**src/rtl/z80_daisy_irq_multi.sv**
```systemverilog
// Z80 mode-2 daisy-chain interrupt controller, NCH channels, fixed priority (ch0 highest).
// Build option IRQ_EDGE_EN: defined = edge-triggered request capture, undefined = level mode.
module z80_daisy_irq_multi #(
  parameter int unsigned NCH = 4,
  parameter int unsigned CW  = 2
) (
  input  logic           CLK,
  input  logic           RESET,
  input  logic [7:0]     DI,
  input  logic           M1_n,
  input  logic           IORQ_n,
  input  logic           RD_n,
  input  logic           IEI,
  output logic           IEO,
  output logic           INT_n,
  input  logic [7:0]     VEC_BASE,
  output logic [7:0]     VECT,
  output logic           VECTEN,
  input  logic [NCH-1:0] INTI,
  input  logic [NCH-1:0] INTEN,
  output logic [NCH-1:0] PEND,
  output logic [NCH-1:0] SRV
);

  typedef enum logic [1:0] {RETI_IDLE, RETI_CB_SEEN, RETI_ED_SEEN} reti_state_t;

  reti_state_t    r_reti_state, w_reti_next;
  logic           w_reti_clr;

  logic [NCH-1:0] r_pend, r_srv;
  logic           r_int_n;
  logic [7:0]     r_vect;
  logic           r_vecten;
  logic [CW-1:0]  r_cand;
  logic           r_cand_vld;
  logic           r_m1_win;
  logic           r_inta_d;
  logic           r_fetch_d;
  logic [7:0]     r_di;

  logic           w_inta, w_fetch, w_fetch_done, w_ack, w_any_elig, w_srv_seen;
  logic [NCH-1:0] w_elig, w_cand_oh, w_srv_lowest, w_pend_next, w_srv_next;
  logic [CW-1:0]  w_top;
  logic [7:0]     w_vec;

  assign w_inta       = ~M1_n & ~IORQ_n;
  assign w_fetch      = ~M1_n & ~RD_n;
  assign w_fetch_done = r_fetch_d & ~w_fetch;

  // A channel is blocked by any in-service channel of equal or higher priority.
  always_comb begin
    w_srv_seen = 1'b0;
    w_elig     = '0;
    w_top      = '0;
    for (int unsigned k = 0; k < NCH; k++) begin
      w_srv_seen = w_srv_seen | r_srv[k];
      w_elig[k]  = r_pend[k] & ~w_srv_seen & IEI;
    end
    for (int unsigned k = NCH; k > 0; k--) begin
      if (w_elig[k-1]) w_top = CW'(k - 1);
    end
  end

  assign w_any_elig   = |w_elig;
  assign w_ack        = w_inta & ~r_inta_d & IEI & r_cand_vld;
  assign w_cand_oh    = NCH'(1) << r_cand;
  assign w_srv_lowest = r_srv & (~r_srv + NCH'(1));

  always_comb begin
    w_vec        = VEC_BASE;
    w_vec[CW:1]  = r_cand;
    w_vec[0]     = 1'b0;
  end

  // RETI decoder: bytes are consumed one cycle after their fetch ends.
  always_ff @(posedge CLK) begin
    if (RESET) r_reti_state <= RETI_IDLE;
    else       r_reti_state <= w_reti_next;
  end

  always_comb begin
    w_reti_next = r_reti_state;
    if (w_fetch_done) begin
      case (r_reti_state)
        RETI_IDLE: begin
          if (r_di == 8'hCB)      w_reti_next = RETI_CB_SEEN;
          else if (r_di == 8'hED) w_reti_next = RETI_ED_SEEN;
        end
        RETI_CB_SEEN: w_reti_next = RETI_IDLE;
        RETI_ED_SEEN: begin
          if (r_di == 8'hED) w_reti_next = RETI_ED_SEEN;
          else               w_reti_next = RETI_IDLE;
        end
        default: w_reti_next = RETI_IDLE;
      endcase
    end
  end

  always_comb begin
    w_reti_clr = w_fetch_done & (r_reti_state == RETI_ED_SEEN) & (r_di == 8'h4D) & IEI;
  end

`ifdef IRQ_EDGE_EN
  logic [NCH-1:0] r_inti_d;

  always_ff @(posedge CLK) begin
    if (RESET) r_inti_d <= '0;
    else       r_inti_d <= INTI;
  end

  assign w_pend_next = (r_pend | (INTI & ~r_inti_d)) & INTEN & ~(w_ack ? w_cand_oh : '0);
`else
  assign w_pend_next = INTI & INTEN;
`endif

  assign w_srv_next = (r_srv & ~(w_reti_clr ? w_srv_lowest : '0)) | (w_ack ? w_cand_oh : '0);

  always_ff @(posedge CLK) begin
    if (RESET) begin
      r_pend     <= '0;
      r_srv      <= '0;
      r_int_n    <= 1'b1;
      r_vect     <= '0;
      r_vecten   <= 1'b0;
      r_cand     <= '0;
      r_cand_vld <= 1'b0;
      r_m1_win   <= 1'b0;
      r_inta_d   <= 1'b0;
      r_fetch_d  <= 1'b0;
      r_di       <= '0;
    end else begin
      r_pend    <= w_pend_next;
      r_srv     <= w_srv_next;
      r_int_n   <= ~w_any_elig;
      r_inta_d  <= w_inta;
      r_fetch_d <= w_fetch;
      if (w_fetch) r_di <= DI;
      // Candidate is frozen at the start of M1 and held for the whole M1 window.
      if (M1_n) begin
        r_m1_win   <= 1'b0;
        r_cand_vld <= 1'b0;
      end else if (!r_m1_win && IORQ_n) begin
        r_m1_win   <= 1'b1;
        r_cand     <= w_top;
        r_cand_vld <= w_any_elig;
      end
      if (w_ack) begin
        r_vect   <= w_vec;
        r_vecten <= 1'b1;
      end else if (!w_inta) begin
        r_vecten <= 1'b0;
      end
    end
  end

  assign IEO    = IEI & ~|r_srv & ~(r_m1_win & r_cand_vld)
                & ~(|r_pend & M1_n & (r_reti_state != RETI_ED_SEEN));
  assign INT_n  = r_int_n;
  assign VECT   = r_vect;
  assign VECTEN = r_vecten;
  assign PEND   = r_pend;
  assign SRV    = r_srv;

endmodule

```
**config.mk**
```make
export PLATFORM = asap7
export DESIGN_NAME = z80_daisy_irq_multi
export DESIGN_NICKNAME = d
export VERILOG_FILES = /design/src/rtl/z80_daisy_irq_multi.sv
export SDC_FILE = /design/constraint.sdc
export NUM_CORES = 1
export LEC_CHECK = 0
export ABC_CLOCK_PERIOD_IN_PS = 410
export BUFFER_PORTS_ARGS = -buffer_cell BUFx3_ASAP7_75t_R
export CAP_MARGIN = 20
export CORE_MARGIN = 1.5
export CORE_UTILIZATION = 40
export CORNER = WC
export CTS_CLUSTER_SIZE = 14
export DETAILED_ROUTE_END_ITERATION = 7
export GPL_TIMING_DRIVEN = 1
export HOLD_SLACK_MARGIN = 10.0
export MAX_ROUTING_LAYER = M5
export PLACE_DENSITY = 0.73
export SLEW_MARGIN = 40
export SYNTH_ARGS = -nofsm -noshare
export SYNTH_HDL_FRONTEND = slang
export SYNTH_SLANG_ARGS = --single-unit
```
**constraint.sdc**
```tcl
# times in ps, capacitances in fF
create_clock -name CLK -period 410 [get_ports CLK]
set_input_delay 41 -clock CLK [delete_from_list [all_inputs] [get_ports CLK]]
set_output_delay 41 -clock CLK [all_outputs]
set_load 2 [all_outputs]
```
==> out/qor.csv, run 1 <==
stage,metric,value,unit
run_status,status,completed,
logic_synthesis,top post-synthesis cells by count,"35 x INVx1, 33 x DFFHQNx1, 16 x BUFx2",
global_route,largest net degree at the start of global routing,17,
cells_and_area,fraction of layout cells with a size suffix above 1,45.9,%
detailed_routing,detailed-route via count,1733,
cells_and_area,Fillers,305,
worst_setup_path,crit path cell chain,AND4x1 -> OA211x2 -> OA21x2 -> BUFx3,
sta,Tcrit/Tclk final,95.4,%
sta,Worst slew margin,65.7,%
global_route,Total GRT Usage,6.73,%
clock_tree,post-cts sizing count,0,
die,core area,54.7,µm²
die,Die Span X,10.6,µm
logic_synthesis,most numerous cell in the Yosys netlist,INVx1,
sta,fmax,2560,MHz
die,Initial Util,41.8,%
logic_synthesis,Synth Instances,188,
min_path,Worst Hold Class,input port to register,
logic_synthesis,syn_area_per_cell,0.122,µm²
clock_tree,Inserted Clock Buffers,5,
cells_and_area,antenna cell count,0,
clock_tree,"Reg clk slew, reported paths",51,ps
worst_setup_path,Crit Path Class,register to output pin,
worst_setup_path,Critical Path RT,369,ps
worst_setup_path,CP max FO,5,
logic_synthesis,post-synthesis sequential area ratio,42.0,%
sta,Worst-Margin Slew,110,ps
logic_synthesis,number of unique standard cell types used by synthesis,22,
sta,final setup margin,19.0,ps
power_and_ir_drop,Max VDD drop,1370,µV
sta,max-slew violations,0,
clock_tree,"Clk Latency, worst-skew pair",76,ps
logic_synthesis,Synth area leader,DFFHQNx1,
clock_tree,CTS tree,done,
detailed_routing,DR iter-0 viols,54,
logic_synthesis,syn_nets,218,
cells_and_area,post-layout net count,273,
placed_design,dpl ws,86.6,ps
logic_synthesis,Synth warnings,1,
worst_setup_path,kind of end point of the critical path,output pin,
placed_design,Post-DP HPWL,334,µm
logic_synthesis,Synth Cell Area,22.9,µm²
detailed_routing,Wirelength per Cell,1.51,µm
sta,endpoints failing setup,0,
placed_design,I/O Buffers,44,
detailed_routing,final WL,449,µm
detailed_routing,drt drc,0,
logic_synthesis,ranking of synthesized cells by area,"DFFHQNx1 42%, OA211x2 7.6%, INVx1 6.7%",
cells_and_area,Final Cell Area,29.1,µm²
global_route,gr ovfl total,0,
logic_synthesis,top_reg_cell synth,DFFHQNx1,
global_route,first-pass GRT wire length,747,µm
die,die height,10.6,µm
power_and_ir_drop,PwrDens,5210,nW/µm²
global_route,vias in the first global route,1684,
detailed_routing,post-DR vias/cell,5.82,
detailed_routing,M4 wire len,45,µm
sta,setup_tns,0,ps
clock_tree,H-tree depth,2,
sta,RSZ-0062 raised after global routing,no,
placed_design,routability cong.,0.538,
flow_run,max_cap viols,0,
sta,hold slack,14.0,ps
placed_design,dpl cell area,26.6,µm²
power_and_ir_drop,Leakage,390,nW
logic_synthesis,register bit total from synthesis,33,
cells_and_area,area delta synth->final,27.1,%
worst_setup_path,CP max-delay cell,DFFHQNx1,
clock_tree,CTS max path bufs,2,
worst_setup_path,CP arrival,350,ps
sta,min cycle time layout,391,ps
sta,final hold violation count,0,
worst_setup_path,crit start category,register,
detailed_routing,routed length on M3,193,µm
detailed_routing,M2 WL,178,µm
detailed_routing,First-pass DRT Iterations,3,
logic_synthesis,top-area cell type share of the netlist area,42.0,%
die,die area,112,µm²
power_and_ir_drop,Final Power,151,µW
die,I/O Pins,49,
worst_setup_path,Worst path max stage delay,105,ps
detailed_routing,ANT nets after route,0,
sta,skew final,7.89,ps
logic_synthesis,"FFs w/ async S/R, synth",0,%
clock_tree,CTS sink cnt,33,
die,FP Rows,27,
clock_tree,Clock Root Buffer,BUFx2,
-- cells by family after synthesis --
kind of cell	count (synthesis)	share of synthesized area (%)
flip-flops	33	42.0
AND/OR/NAND/NOR	62	25.2
AO/OA/AOI/OAI	36	17.6
other	1	0.191
buffers and inverters	56	15.0
-- critical path: cells and delay by family (launching register included) --
family | cells | cell delay (ps)
flip-flops | 1 | 105
AO/OA/AOI/OAI | 2 | 76
AND/OR/NAND/NOR | 1 | 67
buffers and inverters | 1 | 27
-- registers in the layout, summed over array words and instances, names as in the netlist, 2 cells and up --
signal	count
VECT	7
SRV	4
r_di	8
PEND	4
r_cand	2
r_reti_state	2
-- through the flow --
| step | utilization [%] | cells |
|---|---|---|
| after floorplan | - | 188 |
| after CTS | 52.9 | 296 |
| after global placement | 48.5 | 267 |
| final | 53.2 | 298 |
| after detailed placement | 48.5 | 267 |
| after global routing | 53.2 | 298 |
-- path summary, 6_finish.rpt --
check                          start                endpoint  slack (ps)  depth (start not counted)
max                SRV[1]$_SDFF_PP0_                     IEO          19                          4
min                             M1_n  r_cand[1]$_SDFFE_PP0P_          14                          3
max reg2reg  r_cand_vld$_SDFFE_PP0P_       SRV[1]$_SDFF_PP0_          81                          3
min reg2reg      VECTEN$_SDFFE_PP0P_     VECTEN$_SDFFE_PP0P_          97                          2
-- power breakdown --
part,switching [mW],leakage (nW),internal (mW)
Combinational,0.00883,289,0.0117
Clock,0.0244,14.1,0.0275
Sequential,0.00140,87.2,0.0772
Total,0.0346,390,0.116
-- cells in the final DEF, fill, tap and decap left out --
| master | n |
|---|---|
| AO221x1 | 1 |
| BUFx2 | 31 |
| NAND2x1 | 8 |
| OR2x2 | 10 |
| INVx1 | 35 |
| AND3x1 | 9 |
| AO22x1 | 1 |
| OR3x1 | 8 |
| AND2x2 | 3 |
| OR5x1 | 1 |
| DFFHQNx1 | 33 |
| AND5x1 | 6 |
| OR4x1 | 4 |
| TIELOx1 | 1 |
| BUFx3 | 44 |
| AND4x1 | 6 |
| AO21x1 | 4 |
| NOR2x1 | 7 |
| OA211x2 | 15 |
| OAI21x1 | 5 |
| AO32x1 | 3 |
| BUFx10 | 2 |
| OA21x2 | 7 |
-- what timing repair did --
| action | CTS | global route |
|---|---|---|
| endpoints found under the hold margin | 9 | 3 |
| setup buffers | 1 | 1 |
| hold buffers | 20 | 1 |
| endpoints found under the setup margin | 1 | 1 |
-- layer usage --
metal / share of wire (%) / global-route usage [%]
M6: 0 / -
M5: 6.9 / 2.96
M3: 43 / 9.11
M2: 40 / 10.8
M4: 10 / 2.72
M7: 0 / -
-- layout make-up --
type	count	area [µm²]	area share (%)
Tie cell	1	0.0437	0.150
Inverter	35	1.53	5.26
Multi-Input combinational cell	98	9.80	33.7
Sequential cell	33	9.62	33.1
Clock buffer	8	0.846	2.91
Tap cell	54	1.57	5.41
Timing Repair Buffer	69	5.67	19.5
Note: power is estimated with default switching activity, not from simulation.
==> run 2: changes to the inputs <==
Settings changed: CTS_BUF_LIST set to BUFx8_ASAP7_75t_R, SLEW_MARGIN 40 to 20.
==> out/qor.csv, run 2 (synthesized netlist as in run 1, its figures left out) <==
stage,metric,value,unit
run_status,status,completed,
detailed_routing,DR iter-0 viols,43,
clock_tree,"Reg clk slew, reported paths",22,ps
global_route,vias in the first global route,1617,
clock_tree,CTS max path bufs,2,
power_and_ir_drop,Internal Pwr Total,122,µW
power_and_ir_drop,Max VDD drop,1840,µV
placed_design,dpl ws,86.6,ps
detailed_routing,detailed-route via count,1673,
placed_design,dpl cell area,26.6,µm²
global_route,largest net degree at the start of global routing,17,
power_and_ir_drop,Sw Ratio,22.2,%
detailed_routing,drt drc,0,
detailed_routing,routed length on M3,176,µm
cells_and_area,post-layout net count,258,
cells_and_area,"commonest non-fill, non-tap cell in the layout",BUFx3,
power_and_ir_drop,Psw,35.1,µW
worst_setup_path,crit start category,register,
cells_and_area,most frequent cells in the layout,"44 x BUFx3, 36 x INVx1, 33 x DFFHQNx1",
cells_and_area,antenna cell count,0,
cells_and_area,Top reg by flops,r_di,
sta,final hold violation count,0,
power_and_ir_drop,power share of the clock group,37.5,%
die,Die Span X,10.6,µm
worst_setup_path,Critical Path RT,369,ps
global_route,Total GRT Usage,6.47,%
power_and_ir_drop,Leakage,379,nW
detailed_routing,ANT nets after route,0,
worst_setup_path,CP arrival,355,ps
worst_setup_path,CP max FO,8,
clock_tree,CTS sink cnt,33,
cells_and_area,fraction of layout cells with a size suffix above 1,41.9,%
sta,max-slew violations,0,
detailed_routing,final WL,424,µm
sta,min cycle time layout,396,ps
cells_and_area,max FFs per register,8,
worst_setup_path,Worst Path Buf+Inv,1,
sta,Tcrit/Tclk final,96.5,%
worst_setup_path,CP max-delay cell,DFFHQNx1,
die,die height,10.6,µm
detailed_routing,post-DR vias/cell,5.91,
die,die area,112,µm²
worst_setup_path,Crit Path Class,register to output pin,
sta,RSZ-0062 raised after global routing,no,
detailed_routing,First-pass DRT Iterations,3,
clock_tree,CTS tree,done,
power_and_ir_drop,PwrDens,5590,nW/µm²
min_path,Worst Hold Class,input port to register,
detailed_routing,M4 wire len,43,µm
sta,Worst slew margin,66.1,%
sta,skew final,3.08,ps
global_route,gr ovfl total,0,
sta,Worst-Margin Slew,108,ps
die,FP Rows,27,
power_and_ir_drop,Gate power share,12.1,%
sta,endpoints failing setup,0,
detailed_routing,Wirelength per Cell,1.50,µm
power_and_ir_drop,sequential power share,50.4,%
sta,setup_tns,0,ps
global_route,first-pass GRT wire length,715,µm
detailed_routing,M2 WL,175,µm
sta,final setup margin,14.4,ps
clock_tree,Inserted Clock Buffers,5,
worst_setup_path,kind of end point of the critical path,output pin,
sta,fmax,2530,MHz
worst_setup_path,"delay-heaviest family, CP",flip-flops,
worst_setup_path,Worst path max stage delay,111,ps
flow_run,max_cap viols,0,
worst_setup_path,crit path cell chain,AND4x1 -> OA211x2 -> OA21x2 -> BUFx3,
placed_design,I/O Buffers,44,
placed_design,Post-DP HPWL,334,µm
clock_tree,"Clk Latency, worst-skew pair",66,ps
clock_tree,H-tree depth,2,
die,Initial Util,41.8,%
cells_and_area,Final Cell Area,28.2,µm²
cells_and_area,area delta synth->final,23.1,%
clock_tree,Clock Root Buffer,BUFx8,
placed_design,routability cong.,0.538,
die,core area,54.7,µm²
die,I/O Pins,49,
==> run 2: changes by cell type in the layout (fill, tap and decap cells not counted) <==
cell,delta
INVx2,+2
INVx1,+1
BUFx8,+5
BUFx10,-2
BUFx2,-21
==> run 2: final timing paths <==
kind | end | cells after the start | slack (ps) | from
setup / recovery | IEO | 4 | 14 | SRV[0]$_SDFF_PP0_
hold / removal | r_inta_d$_SDFF_PP0_ | 3 | 15 | IORQ_n
setup reg to reg | VECT[4]$_SDFFE_PP0P_ | 3 | 90 | r_cand_vld$_SDFFE_PP0P_
hold reg to reg | VECTEN$_SDFFE_PP0P_ | 2 | 98 | VECTEN$_SDFFE_PP0P_
==> run 2: cell type report <==
cell class | count | area (µm²)
Fill cell | 310 | 26.5
Multi-Input combinational cell | 98 | 9.80
Sequential cell | 33 | 9.62
Timing Repair Buffer | 54 | 4.58
Tap cell | 54 | 1.57
Inverter | 35 | 1.53
Clock buffer | 5 | 0.875
Clock inverter | 3 | 0.160
Tie cell | 1 | 0.0437
==> run 2: tightest hold or removal path, cell delays in order <==
cell and delay [ps]:
BUFx3 23, OR3x1 23, INVx1 12
==> run 2: routing by layer <==
metal | up-vias | global-route usage [%] | part of all wire (%)
M4 | 27 | 2.72 | 10
M7 | - | - | 0
M6 | 0 | - | 0
M2 | 858 | 10.4 | 41
M5 | 0 | 2.78 | 6.8
M1 | 703 | - | -
M3 | 85 | 8.69 | 42
==> run 2: what timing repair did <==
item,4_1_cts,5_1_grt
hold endpoints to repair,4,0
gates resized for setup,0,0
hold buffers,8,0
setup buffers,0,0
==> run 2: through the flow <==
stage	utilization (%)	power (mW)	hold slack, ps	cells
6_report	51.5	0.158	14.7	283
5_1_grt	51.5	0.162	16.2	283
4_1_cts	51.5	0.159	14.0	283
3_5_place_dp	48.5	0.100	68.4	267
3_3_place_gp	48.5	0.100	68.1	267
2_1_floorplan	-	0.0943	43.9	188
==> run 2: power by group through the flow <==
stage	sequential, mW	combinational (mW)	clock, mW
5_1_grt	0.0796	0.0202	0.0623
2_1_floorplan	0.0817	0.0126	0
4_1_cts	0.0795	0.0191	0.0599
3_5_place_dp	0.0819	0.0181	0
3_3_place_gp	0.0819	0.0181	0
6_report	0.0795	0.0191	0.0590
